===== config.mk =====
export PLATFORM = ihp-sg13g2
export DESIGN_NAME = instruction_fetch_stage
export DESIGN_NICKNAME = d
export VERILOG_FILES = /design/src/rtl/riscv_fetch_pkg.sv /design/src/rtl/fetch_if_id_reg.sv /design/src/rtl/instruction_fetch_stage.sv
export SDC_FILE = /design/constraint.sdc
export NUM_CORES = 1
export LEC_CHECK = 0
export BUFFER_PORTS_ARGS = -buffer_cell sg13g2_buf_2
export CAP_MARGIN = 20
export CORE_MARGIN = 25
export CORE_UTILIZATION = 52
export DETAILED_ROUTE_END_ITERATION = 8
export PLACE_DENSITY_LB_ADDON = 0.1
export SYNTH_ARGS = -nofsm -noshare
export SYNTH_HDL_FRONTEND = slang
export SYNTH_HIERARCHICAL = 1
export SYNTH_SLANG_ARGS = --single-unit

===== constraint.sdc =====
create_clock -name clk -period 4.2 [get_ports clk]
set_input_delay 1.26 -clock clk [delete_from_list [all_inputs] [get_ports clk]]
set_output_delay 1.26 -clock clk [all_outputs]
set_load 0.02 [all_outputs]

===== src/rtl/riscv_fetch_pkg.sv =====
// ============================================================================
// riscv_fetch_pkg : shared constants and fetch state encoding for the IF stage
// Revision 1.0
// ============================================================================
`default_nettype none

package riscv_fetch_pkg;

  localparam int          XLEN_DEFAULT = 64;
  localparam logic [31:0] NOP_INSTR    = 32'h0000_0013;  // addi x0, x0, 0

  typedef enum logic [1:0] {
    ST_BOOT = 2'd0,
    ST_RUN  = 2'd1,
    ST_HALT = 2'd2
  } fetch_state_e;

endpackage : riscv_fetch_pkg

`default_nettype wire


===== src/rtl/fetch_if_id_reg.sv =====
// ============================================================================
// fetch_if_id_reg : IF/ID pipeline register with flush > hold > load priority
// Revision 1.0
// ============================================================================
`default_nettype none

module fetch_if_id_reg
  import riscv_fetch_pkg::*;
#(
  parameter int XLEN = XLEN_DEFAULT
) (
  input  logic            clk,
  input  logic            reset,
  input  logic            load_i,
  input  logic            flush_i,
  input  logic            hold_i,
  input  logic [XLEN-1:0] pc_i,
  input  logic [31:0]     instr_i,
  output logic [XLEN-1:0] pc_o,
  output logic [31:0]     instr_o,
  output logic            valid_o
);

  logic [XLEN-1:0] pc_q;
  logic [31:0]     instr_q;
  logic            valid_q;

  always_ff @(posedge clk or posedge reset) begin
    if (reset) begin
      pc_q    <= '0;
      instr_q <= NOP_INSTR;
      valid_q <= 1'b0;
    end else if (flush_i) begin
      pc_q    <= '0;
      instr_q <= NOP_INSTR;
      valid_q <= 1'b0;
    end else if (load_i && !hold_i) begin
      pc_q    <= pc_i;
      instr_q <= instr_i;
      valid_q <= 1'b1;
    end
  end

  assign pc_o    = pc_q;
  assign instr_o = instr_q;
  assign valid_o = valid_q;

endmodule : fetch_if_id_reg

`default_nettype wire


===== src/rtl/instruction_fetch_stage.sv =====
// ============================================================================
// instruction_fetch_stage : PC, fetch FSM and IF/ID for the RISC-V front end.
// Optional counters under FETCH_PERF_CNT_EN.                    Revision 1.0
// ============================================================================
`default_nettype none

module instruction_fetch_stage
  import riscv_fetch_pkg::*;
#(
  parameter int              XLEN       = XLEN_DEFAULT,
  parameter logic [XLEN-1:0] RESET_PC   = '0,
  parameter int              IMEM_BYTES = 96
) (
  input  logic            clk,
  input  logic            reset,
  input  logic            stall,
  input  logic            redirect,
  input  logic [XLEN-1:0] redirect_pc,
  output logic [XLEN-1:0] Instr_Addr,
  input  logic [31:0]     Instruction,
  output logic [XLEN-1:0] if_id_pc,
  output logic [31:0]     if_id_instr,
  output logic            if_id_valid,
  output logic            halted
`ifdef FETCH_PERF_CNT_EN
  ,
  output logic [31:0]     fetch_count,
  output logic [31:0]     stall_count
`endif
);

  localparam logic [XLEN-1:0] c_imem_limit = XLEN'(IMEM_BYTES);
  localparam logic [XLEN-1:0] c_pc_step    = XLEN'(4);
  localparam logic [XLEN-1:0] c_align_mask = ~XLEN'(3);

  fetch_state_e    state_q, state_d;
  logic [XLEN-1:0] pc_q, pc_d;
  logic            w_load;
  logic            w_flush;
  logic            w_hold;

  always_ff @(posedge clk or posedge reset) begin
    if (reset) begin
      state_q <= ST_BOOT;
      pc_q    <= RESET_PC;
    end else begin
      state_q <= state_d;
      pc_q    <= pc_d;
    end
  end

  // Redirect wins over everything, including HALT and a concurrent stall.
  always_comb begin
    state_d = state_q;
    pc_d    = pc_q;
    w_load  = 1'b0;
    w_flush = 1'b0;
    w_hold  = 1'b0;
    if (redirect) begin
      pc_d    = redirect_pc & c_align_mask;
      w_flush = 1'b1;
      state_d = ST_RUN;
    end else begin
      case (state_q)
        ST_BOOT: begin
          w_flush = 1'b1;
          state_d = ST_RUN;
        end
        ST_RUN: begin
          if (pc_q >= c_imem_limit) begin
            w_flush = 1'b1;
            state_d = ST_HALT;
          end else if (stall) begin
            w_hold = 1'b1;
          end else begin
            w_load = 1'b1;
            pc_d   = pc_q + c_pc_step;
          end
        end
        ST_HALT: begin
          w_flush = 1'b1;
        end
        default: begin
          w_flush = 1'b1;
          state_d = ST_BOOT;
        end
      endcase
    end
  end

  fetch_if_id_reg #(
    .XLEN (XLEN)
  ) u_if_id (
    .clk     (clk),
    .reset   (reset),
    .load_i  (w_load),
    .flush_i (w_flush),
    .hold_i  (w_hold),
    .pc_i    (pc_q),
    .instr_i (Instruction),
    .pc_o    (if_id_pc),
    .instr_o (if_id_instr),
    .valid_o (if_id_valid)
  );

  assign Instr_Addr = pc_q;
  assign halted     = (state_q == ST_HALT);

`ifdef FETCH_PERF_CNT_EN
  logic [31:0] fetch_count_q;
  logic [31:0] stall_count_q;

  always_ff @(posedge clk or posedge reset) begin
    if (reset) begin
      fetch_count_q <= '0;
      stall_count_q <= '0;
    end else begin
      if (w_load && (fetch_count_q != 32'hFFFF_FFFF)) begin
        fetch_count_q <= fetch_count_q + 32'd1;
      end
      if ((state_q == ST_RUN) && stall && !redirect && (stall_count_q != 32'hFFFF_FFFF)) begin
        stall_count_q <= stall_count_q + 32'd1;
      end
    end
  end

  assign fetch_count = fetch_count_q;
  assign stall_count = stall_count_q;
`endif

endmodule : instruction_fetch_stage

`default_nettype wire


=== Yosys cells after proc, flatten, opt, wreduce, memory -nomap -nowiden ===
Cells that the tools add are included.

* $add $sub $neg: 1
* $mul: 0
* Divide/modulo/power cells: 0
* Order comparisons: 1
* Equality and inequality tests: 6
* Shift-type cells: 0
* Muxes and demuxes: 24
* Bitwise gates (word level): 0
* Reductions and logical operators: 7

{| class="wikitable"
|+ Operator list
! cell !! number
|-
| 64-bit 2-to-1 mux || 6
|-
| 64-bit by 3-bit adder with 64-bit output (second input constant) || 1
|-
| 64-bit by 7-bit >= comparator with 1-bit output (second input constant) || 1
|-
| 32-bit 2-to-1 mux || 2
|-
| 1-bit 2-to-1 mux || 13
|-
| 2-bit one-hot mux with 3 select lines || 1
|-
| 2-bit 2-to-1 mux || 2
|-
| 2-bit inequality test (second input constant) || 2
|-
| 2-bit nonzero test || 2
|-
| 3-bit inequality test (second input constant) || 1
|-
| 3-bit AND reduction || 1
|-
| 2-bit by 1-bit equality test with 1-bit output (second input constant) || 1
|-
| 2-bit equality test (second input constant) || 1
|-
| 2-bit logical NOT || 1
|-
| 2-bit by 1-bit inequality test with 1-bit output (second input constant) || 1
|-
| 2-bit AND reduction || 1
|-
| 1-bit logical AND || 1
|-
| 1-bit logical NOT || 1
|}

* Register bits: 163
* Latch bits: 0
* Memory bits (writable): 0
* Bits in read-only memories: 0
* Bits of input ports: 100
* Output and inout port bits: 162
* Memories kept: 0

=== Longest topological paths before layout ===
Gate-level depths: netlist of the first run.

* Depth in word-level cells: 8
* Depth in mapped cells: 11

=== By module ===
The synthesis of the first run kept the hierarchy.

{| class="wikitable"
|+ Modules (own cells, without submodules)
! module !! instances !! cells an instance !! area an instance (sq um)
|-
| fetch_if_id_reg || 1 || 426 || 8906.9
|-
| instruction_fetch_stage || 1 || 211 || 5071.1
|}

=== Least setup slack after synthesis of the first run ===
Ideal clock, no wire load.

* Kind: input-to-reg
* Start point: input redirect
* End point: register u_if_id.pc_q[10], in the netlist u_if_id/pc_o[10]
* Library setup time: 0.122 ns
* Arrival: 2.192 ns
* Required time: 4.078 ns
* Setup slack: 1.886 ns
* Stages on the path: 8
* Cells stage by stage: buf_4 > buf_1 > nor3_1 > nor2b_2 > buf_8 > buf_16 > buf_16 > mux2_1

* Elaborated cells on any way between the ends: 7
* Classes of those cells: mux (4); reduce/logical (3)

{| class="wikitable"
|+ RTL lines
! element !! line !! text
|-
| start, declared || instruction_fetch_stage.sv:17 || <nowiki>input logic redirect,</nowiki>
|-
| 1-bit 2-to-1 mux || instruction_fetch_stage.sv:59 || <nowiki>if (redirect) begin</nowiki>
|-
| via w_load || instruction_fetch_stage.sv:38 || <nowiki>logic w_load;</nowiki>
|-
| 1-bit logical AND || fetch_if_id_reg.sv:37 || <nowiki>end else if (load_i && !hold_i) begin</nowiki>
|-
| 2-bit nonzero test (no source line) || n/a ||
|-
| end signal, assigned || fetch_if_id_reg.sv:38 || <nowiki>pc_q <= pc_i;</nowiki>
|-
| end, declared || fetch_if_id_reg.sv:24 || <nowiki>logic [XLEN-1:0] pc_q;</nowiki>
|}

The timed path passes the listed nets, and every way through them passes these cells.
A chain may end at the register's enable or synchronous reset.

=== Worst setup path after layout of the first run ===
* Start point: register pc_q[46], in the netlist Instr_Addr[46]
* End point: register u_if_id.instr_q[1], in the netlist u_if_id/instr_o[1]

* Elaborated cells on any way between the ends: 14
* Classes of those cells: order compare (1); mux (10); reduce/logical (3)

{| class="wikitable"
|+ RTL lines
! element !! line !! text
|-
| start, declared || instruction_fetch_stage.sv:37 || <nowiki>logic [XLEN-1:0] pc_q, pc_d;</nowiki>
|-
| start signal, assigned || instruction_fetch_stage.sv:48 || <nowiki>pc_q <= pc_d;</nowiki>
|-
| 64-bit by 7-bit >= comparator with 1-bit output || instruction_fetch_stage.sv:70 || <nowiki>if (pc_q >= c_imem_limit) begin</nowiki>
|-
| 1-bit 2-to-1 mux || instruction_fetch_stage.sv:70 ||
|-
| 1-bit 2-to-1 mux || instruction_fetch_stage.sv:64 || <nowiki>case (state_q)</nowiki>
|-
| 1-bit 2-to-1 mux || instruction_fetch_stage.sv:59 ||
|-
| via w_load || instruction_fetch_stage.sv:38 ||
|-
| 1-bit logical AND || fetch_if_id_reg.sv:37 ||
|-
| 2-bit nonzero test (no source line) || n/a ||
|-
| end signal, assigned || fetch_if_id_reg.sv:39 || <nowiki>instr_q <= instr_i;</nowiki>
|-
| end, declared || fetch_if_id_reg.sv:25 || <nowiki>logic [31:0] instr_q;</nowiki>
|}

The timed path passes the listed nets, and every way through them passes these cells.

==> flow_summary.toml, run 1 <==
[logic_synthesis]
synthCells = 637
synthSimpleGateAreaFrac = 0.168
synth.cell_area_sq_um = 14000
seq_area_frac_synth = 0.564
synth_compound_area_frac = 0.0109
avgSynthCellArea_sq_um = 21.9
synth.distinct_cells = 27
synth_comb_area_leader = "multiplexers"
synth_mux_area_frac = 0.200
yosys_warnings = 4
ys_ff_latch = 161
synth_xor_xnor_area_share = 0

[cts]
clockBufferDepth = 3
postCtsSetupRepairBufs = 0
clock_latency_ns = 0.37
cts.sinks = 161
cts_tree = "built"
cts_hold_buf = 0
path_clk_slew_ns = 0.03
htree_levels = 5
cts_resized = 0
root_buffer = "buf_8"
numCtsBuffers = 49

[timing]
relSlewSlack = 0.900
fin_ws_ns = 1.57
clock_skew_ns = 0.00583
clock.fmax_ghz = 0.380
min_period_over_period = 0.627
rsz0062_at_grt = "false"
worst_slew_pin_slew_ns = 0.250
hold_viol = 0
drv_slew = 0
drv_fanout = 1
tns_ns = 0
setup_violations = 0
fin_crit_ns = 2.63

[hold_path]
hold_path_startpoint = "u_if_id/valid_o"
whs_path_depth = 2
hold_class = "flop to flop"
holdPathEnd = "u_if_id/valid_o"

[cells_and_area]
final_cell_mix = "buf_2 (257), nor2b_1 (195), dfrbpq_1 (161), mux2_1 (146), buf_1 (84)"
layout_commonest_cell = "buf_2"
fillers = 1187
fin_area_sq_um = 17700
diodes = 0
layout-drive-gt1-share = 0.325
finalNetCount = 1087
area_growth_pct = 26.7

[detailed_routing]
first_iter_violations = 266
vias_per_cell = 5.74
vias = 5664
wl_metal3_microns = 15300
wl_metal4_microns = 524
drc = 0
wl_microns = 32800
wl_per_cell_microns = 33.3
antenna_left = 0
dr.pass1.iters = 4
highest_layer = "Metal5"
drt-metal2-wl_microns = 17000

[pwr]
p_comb_frac = 0.059
power_per_cell_area_nw_per_um2 = 229
seq_power_share = 0.538
swShare = 0.163
report.power.total_mw = 4.05
p_clk_frac = 0.402
vdd_drop_max_v = 0.00179
p_sw_uw = 661
p_leak_nw = 649
p_int_mw = 3.39

[setup_path]
arrival_ns = 2.88
worstPathRequired_ns = 4.45
worstSetupEndpointType = "flop"
r2r_slack_ns = 1.57
critical_path_class = "flop to flop"
reg2reg_depth = 11
r2r-end = "u_if_id/instr_o[1]"
start_kind = "flop"
crit_fanout = 8
reg2reg_from = "Instr_Addr[46]"

[global_route]
grt_pass1_wl_microns = 47600
grt_max_degree = 17
grt_pass1_vias = 6231
antenna_found_initial = 0
grt.total_usage = 0.0939
overflow = 0

[place]
postPlaceCellArea_sq_um = 16200
dp_slack_ns = 1.21
port_buffers = 257
gp_congestion = 0.609
hpwl_microns = 26500

[die]
start_util = 0.539
die_h_microns = 214
ios = 262
rows = 42
n_tap_cell = 0
core_area_sq_um = 25900
dieArea_sq_um = 45800
die_w_microns = 214

[run_status]
violations = "fanout limit"
status = "finished, violations left"

[run]
maxCapViolCount = 0
## critical path, cell delays in order (launching register included)
cell      delay (ns)
dfrbpq_1        0.22
nor4_2          0.18
nand4_1         0.23
nor3_2          0.26
buf_1           0.21
nand2_1         0.08
nor3_1          0.14
nor2b_2         0.30
buf_1           0.20
buf_1           0.21
buf_1           0.25
mux2_1          0.22
## synth_stat cells
cell / n / area share
mux2_2: 7 / 0.010
a21o_1: 5 / 0.0045
nand2b_1: 3 / 0.0019
and2_1: 1 / 0.00065
nor3_2: 1 / 0.0012
buf_16: 5 / 0.016
nor3_1: 5 / 0.0032
nand2_1: 9 / 0.0047
o21ai_1: 1 / 0.00065
nand3_1: 10 / 0.0065
buf_1: 11 / 0.0057
nor4_1: 9 / 0.0070
a21oi_1: 4 / 0.0026
dfrbpq_1: 161 / 0.56
nor4_2: 4 / 0.0062
buf_4: 1 / 0.0010
nor2_2: 1 / 0.00078
mux2_1: 146 / 0.19
nor2b_2: 1 / 0.00091
nor2_1: 7 / 0.0036
buf_8: 11 / 0.019
nor2b_1: 195 / 0.13
buf_2: 17 / 0.011
nand4_1: 6 / 0.0047
a22oi_1: 4 / 0.0031
inv_1: 11 / 0.0043
tielo: 1 / 0.00052
## sequential cells by signal, indices dropped and copies added, names as in the netlist
name,count
u_if_id/pc_o,64
Instr_Addr,62
u_if_id/instr_o,32
state_q,2
u_if_id/valid_o,1
## area by class of cell
class / count / area [sq um] / area share
sequential: 161 / 7890 / 0.445
clock buffer: 49 / 1500 / 0.0849
tie: 4 / 29.0 / 0.00164
inverter: 11 / 59.9 / 0.00338
multi-input combinational: 419 / 5290 / 0.299
timing repair buffer: 341 / 2940 / 0.166
clock inverter: 1 / 5.44 / 0.000307
## per-layer routing
layer   up-vias  GRT usage
Metal1     2974          -
Metal2     2612      0.227
Metal3       75      0.155
Metal4        3   0.000868
Metal5        -          0
## cells by family (layout without fill, tap and decap cells)
group / Yosys count / in the layout
AND/OR/NAND/NOR: 252 / 252
buffers and inverters: 56 / 402
other: 1 / 4
AO/OA/AOI/OAI: 14 / 14
flip-flops: 161 / 161
multiplexers: 153 / 153
## power groups by stage
stage / clock network, mW / registers [mW] / logic (mW)
floorplan: 0 / 2.22 / 0.104
global placement: 0 / 2.19 / 0.238
detailed placement: 0 / 2.20 / 0.242
CTS: 1.64 / 2.18 / 0.243
global route: 1.71 / 2.19 / 0.255
finish: 1.63 / 2.18 / 0.240
## through the flow
step,hold slack (ns),instances,util
5_1_grt,0.330,986,0.684
4_1_cts,0.309,986,0.684
6_report,0.304,986,0.684
2_1_floorplan,0.281,640,-
3_3_place_gp,0.288,936,0.625
3_5_place_dp,0.300,936,0.625
## worst max path at each step
stage	start	to	slack [ns]	depth (start not counted)
3_3_place_gp	redirect	u_if_id/instr_o[0]	1.23	8
5_1_grt	Instr_Addr[46]	u_if_id/instr_o[1]	1.29	11
6_report	Instr_Addr[46]	u_if_id/instr_o[1]	1.57	11
4_1_cts	Instr_Addr[46]	u_if_id/instr_o[4]	1.49	11
3_5_place_dp	redirect	u_if_id/instr_o[4]	1.21	8
2_1_floorplan	reset	u_if_id/instr_o[0]	1.06	1
Note: power is estimated with default switching activity, not from simulation.
==> run 2, diff against run 1 <==
Clock period 4.2 ns to 2.7 ns, I/O delays scaled along.
==> run 2 against run 1 <==
The flow still finishes with violations (fanout limit). Routed wire length is 0.23% lower. Sequential share of layout area is 0.21 points lower. Maximum frequency is 7.9% higher.
==> flow_summary.toml, run 2 (synthesis gave the netlist of run 1 again) <==
[setup_path]
crit_buf_inv = 3
crit_fanout = 8
critical_path.most_common_cell = "buf_1"
crit_family = "simple AND/OR/NAND/NOR gates"
start_kind = "flop"
crit_slowest_cell = "nor3_2"
critical_path_class = "flop to flop"
r2r_slack_ns = 0.26
arrival_ns = 2.69
r2r-end = "u_if_id/pc_o[37]"
worstPathCellList = "nor4_2, nand4_1, nor3_2, nand2_1, nor3_1, nor2b_2, buf_8, buf_1, buf_1, mux2_1"
slowest_delay_ns = 0.31
worstPathRequired_ns = 2.95
reg2reg_from = "Instr_Addr[59]"
worstSetupEndpointType = "flop"
reg2reg_depth = 10

[timing]
min_period_over_period = 0.904
rsz0062_at_grt = "false"
fin_crit_ns = 2.44
hold_viol = 0
clock_skew_ns = 0.00770
drv_fanout = 1
clock.fmax_ghz = 0.410
tns_ns = 0
relSlewSlack = 0.881
drv_slew = 0
setup_violations = 0
worst_slew_pin_slew_ns = 0.297

[hold_path]
hold_path_startpoint = "u_if_id/valid_o"
whs_path_depth = 2
hold_class = "flop to flop"
holdPathEnd = "u_if_id/valid_o"

[cts]
cts.sinks = 161
cts_tree = "built"
path_clk_slew_ns = 0.03
cts_resized = 0
cts_hold_buf = 0
postCtsSetupRepairBufs = 0
htree_levels = 5
clock_latency_ns = 0.37
numCtsBuffers = 49
clockBufferDepth = 3
root_buffer = "buf_8"

[pwr]
p_int_mw = 5.27
report.power.total_mw = 6.30
vdd_drop_max_v = 0.00529
seq_power_share = 0.538
p_leak_nw = 645
p_clk_frac = 0.403
p_sw_mw = 1.03
p_comb_frac = 0.059
swShare = 0.164
power_per_cell_area_nw_per_um2 = 354

[detailed_routing]
vias_per_cell = 5.79
vias = 5762
drc = 0
dr.pass1.iters = 4
first_iter_violations = 239
wl_microns = 32700
antenna_left = 0
wl_per_cell_microns = 32.9

[die]
dieArea_sq_um = 45800
die_h_microns = 214
start_util = 0.539
die_w_microns = 214
rows = 42
core_area_sq_um = 25900
ios = 262
n_tap_cell = 0

[place]
hpwl_microns = 26300
gp_congestion = 0.604
port_buffers = 257

[cells_and_area]
layout_commonest_cell = "buf_2"
final_cell_mix = "buf_2 (259), nor2b_1 (195), dfrbpq_1 (161), mux2_1 (146), buf_1 (90)"
layout-drive-gt1-share = 0.325
post-route-util = 0.687
finalNetCount = 1096
area_growth_pct = 27.3
diodes = 0
largest_register_ffs = 64

[global_route]
grt_pass1_wl_microns = 47400
grt.total_usage = 0.0933
antenna_found_initial = 0
overflow = 0
grt_max_degree = 17
grt_pass1_vias = 6212

[run_status]
violations = "fanout limit"
status = "finished, violations left"

[run]
maxCapViolCount = 0
[run 2: changes by cell type in the layout (fill, tap and decap cells not counted), sizes merged]
cell  previous run  this run
buf            390       399
[run 2: area by class of cell]
class / instances / area, sq um
clock buffer: 49 / 1500
inverter: 11 / 59.9
timing repair buffer: 350 / 3030
multi-input combinational: 419 / 5290
fill: 1182 / 8110
clock inverter: 1 / 5.44
sequential: 161 / 7890
tie: 4 / 29.0
[run 2: power groups by stage]
| stage | clock, mW | combinational [mW] | sequential [mW] |
|---|---|---|---|
| finish | 2.54 | 0.374 | 3.39 |
| global route | 2.67 | 0.399 | 3.40 |
| CTS | 2.57 | 0.378 | 3.39 |
| detailed placement | 0 | 0.377 | 3.41 |
| global placement | 0 | 0.371 | 3.41 |
| floorplan | 0 | 0.162 | 3.45 |
[run 2: worst register-to-register path, delay by kind of cell, from the launching register on]
family	cells	stage delay [ns]
buf+inv	3	0.61
simple gates	6	1.26
mux	1	0.22
flops	1	0.23
[run 2: layer usage]
layer / wire length (microns) / GRT usage / vias to the layer above
Metal2: 16700 / 0.222 / 2700
Metal1: - / - / 2980
Metal3: 15500 / 0.157 / 82
Metal5: 0 / 0 / -
Metal4: 582 / 0.00125 / 0
[run 2: worst max path at each step]
stage / slack (ns) / cells past startpoint / start / endpoint
after CTS: 0.22 / 10 / Instr_Addr[46] / u_if_id/pc_o[37]
after global routing: 0.06 / 10 / Instr_Addr[59] / u_if_id/pc_o[37]
final: 0.26 / 10 / Instr_Addr[59] / u_if_id/pc_o[37]
after global placement: 0.41 / 7 / redirect / u_if_id/instr_o[20]
after detailed placement: 0.19 / 8 / redirect / u_if_id/pc_o[31]
after floorplan: 0.01 / 1 / reset / u_if_id/instr_o[0]
[run 2: per-stage QoR]
step                      instances  setup WS (ns)  cell area (sq um)  hold slack, ns
after floorplan                 640         0.0105              14000           0.281
after global placement          943          0.413              16300           0.290
after detailed placement        945          0.186              16300           0.286
after CTS                       995          0.224              17800           0.295
after global routing            995         0.0566              17800           0.310
final                           995          0.259              17800           0.292
==> run 3, diff against run 2 <==
Settings changed: CAP_MARGIN 20 to 10, REMOVE_ABC_BUFFERS set to 1.
==> run 3 against run 2 <==
The run still ends with fanout limit unresolved. Die area stayed put. Maximum frequency up 5.5%. Clock skew down 0.0020 ns. Global-route usage is essentially flat. Largest cell class unchanged. Highest routed layer unchanged.
==> flow_summary.toml, run 3 (synthesis gave the netlist of run 1 again) <==
[run_status]
status = "finished, violations left"
violations = "fanout limit"

[timing]
drv_fanout = 1
tns_ns = 0
hold_viol = 0
fin_ws_ns = 0.387
drv_slew = 0
clock_skew_ns = 0.00572
worst_slew_pin_slew_ns = 0.241
rsz0062_at_grt = "false"
worst_hold_slack_ns = 0.301
min_period_over_period = 0.857
relSlewSlack = 0.904
fin_crit_ns = 2.31
setup_violations = 0
clock.fmax_ghz = 0.432

[global_route]
antenna_found_initial = 0
grt_max_degree = 17
grt_pass1_vias = 6216
grt_pass1_wl_microns = 47200
overflow = 0
grt.total_usage = 0.0931

[run]
maxCapViolCount = 0

[cells_and_area]
layout-drive-gt1-share = 0.330
fin_area_sq_um = 17800
final_cell_mix = "buf_2 (263), nor2b_1 (195), dfrbpq_1 (161), mux2_1 (146), buf_1 (85)"
area_growth_pct = 27.5
largest_register_ffs = 64
layout_commonest_cell = "buf_2"
post-route-util = 0.688
diodes = 0
stdcell_count = 995
finalNetCount = 1096

[die]
ios = 262
core_area_sq_um = 25900
n_tap_cell = 0
rows = 42
die_w_microns = 214
dieArea_sq_um = 45800
die_h_microns = 214
start_util = 0.539

[detailed_routing]
wl_per_cell_microns = 32.7
wl_metal3_microns = 15100
wl_metal4_microns = 213
drt-metal2-wl_microns = 17200
vias_per_cell = 5.73
vias = 5705
drc = 0
dr.pass1.iters = 4
first_iter_violations = 270
wl_microns = 32500
antenna_left = 0

[place]
place_inst = 945
postPlaceCellArea_sq_um = 16300
gp_congestion = 0.595
hpwl_microns = 25900
port_buffers = 257
dp_slack_ns = 0.337

[setup_path]
critical_path_class = "flop to flop"
arrival_ns = 2.57
reg2reg_from = "Instr_Addr[60]"
slowest_delay_ns = 0.25
worstPathRequired_ns = 2.95
worstPathCellList = "nor4_1, nand4_1, nor2_2, nand4_1, buf_1, buf_1, buf_2, buf_2, buf_1, buf_1, nor2_1, mux2_1"
worstSetupEndpointType = "flop"
critical_path.most_common_cell = "buf_1"
crit_fanout = 8
start_kind = "flop"
crit_slowest_cell = "nor4_1"
setup.worst_path.start = "Instr_Addr[60]"

[cts]
cts.sinks = 161
cts_resized = 0
numCtsBuffers = 49
postCtsSetupRepairBufs = 0
root_buffer = "buf_8"
htree_levels = 5
cts_tree = "built"
cts_hold_buf = 0
clock_latency_ns = 0.37
clockBufferDepth = 3
path_clk_slew_ns = 0.03

[pwr]
p_leak_nw = 641
report.power.total_mw = 6.31
vdd_drop_max_v = 0.00391
power_per_cell_area_nw_per_um2 = 354

[hold_path]
hold_path_startpoint = "u_if_id/valid_o"
hold_class = "flop to flop"
-- run 3: where the power goes --
group	total (mW)	switching, mW	internal (mW)
clock	2.55	0.791	1.76
sequential	3.38	0.0705	3.31
combinational	0.375	0.174	0.201
total	6.31	1.04	5.27
-- run 3: final timing paths --
| check | slack (ns) | cells after the start | to |
|---|---|---|---|
| worst min register to register | 0.30 | 2 | u_if_id/valid_o |
| min in group asynchronous | 0.75 | 2 | Instr_Addr[40] |
| worst max-delay path | 0.39 | 12 | u_if_id/instr_o[4] |
| max in group asynchronous | 1.28 | 5 | Instr_Addr[30] |
| worst max register to register | 0.39 | 12 | u_if_id/instr_o[4] |
| worst min-delay path | 0.30 | 2 | u_if_id/valid_o |
-- run 3: metal layers --
| metal | vias up | part of all wire | global-route usage |
|---|---|---|---|
| Metal5 | - | 0 | 0 |
| Metal4 | 0 | 0.0066 | 0 |
| Metal3 | 41 | 0.46 | 0.152 |
| Metal2 | 2683 | 0.53 | 0.228 |
| Metal1 | 2981 | - | - |
-- run 3: critical path, delay by kind of cell (launching register included) --
family                 cells  cell delay, ns
buffers and inverters      6            0.91
AND/OR/NAND/NOR            5            0.97
multiplexers               1            0.10
flip-flops                 1            0.20
-- run 3: layout make-up --
| cell class | instances | area (sq um) |
|---|---|---|
| Fill cell | 1199 | 8080 |
| Clock buffer | 49 | 1500 |
| Multi-Input combinational cell | 419 | 5290 |
| Timing Repair Buffer | 350 | 3050 |
| Inverter | 11 | 59.9 |
| Sequential cell | 161 | 7890 |
| Clock inverter | 1 | 5.44 |
| Tie cell | 4 | 29.0 |
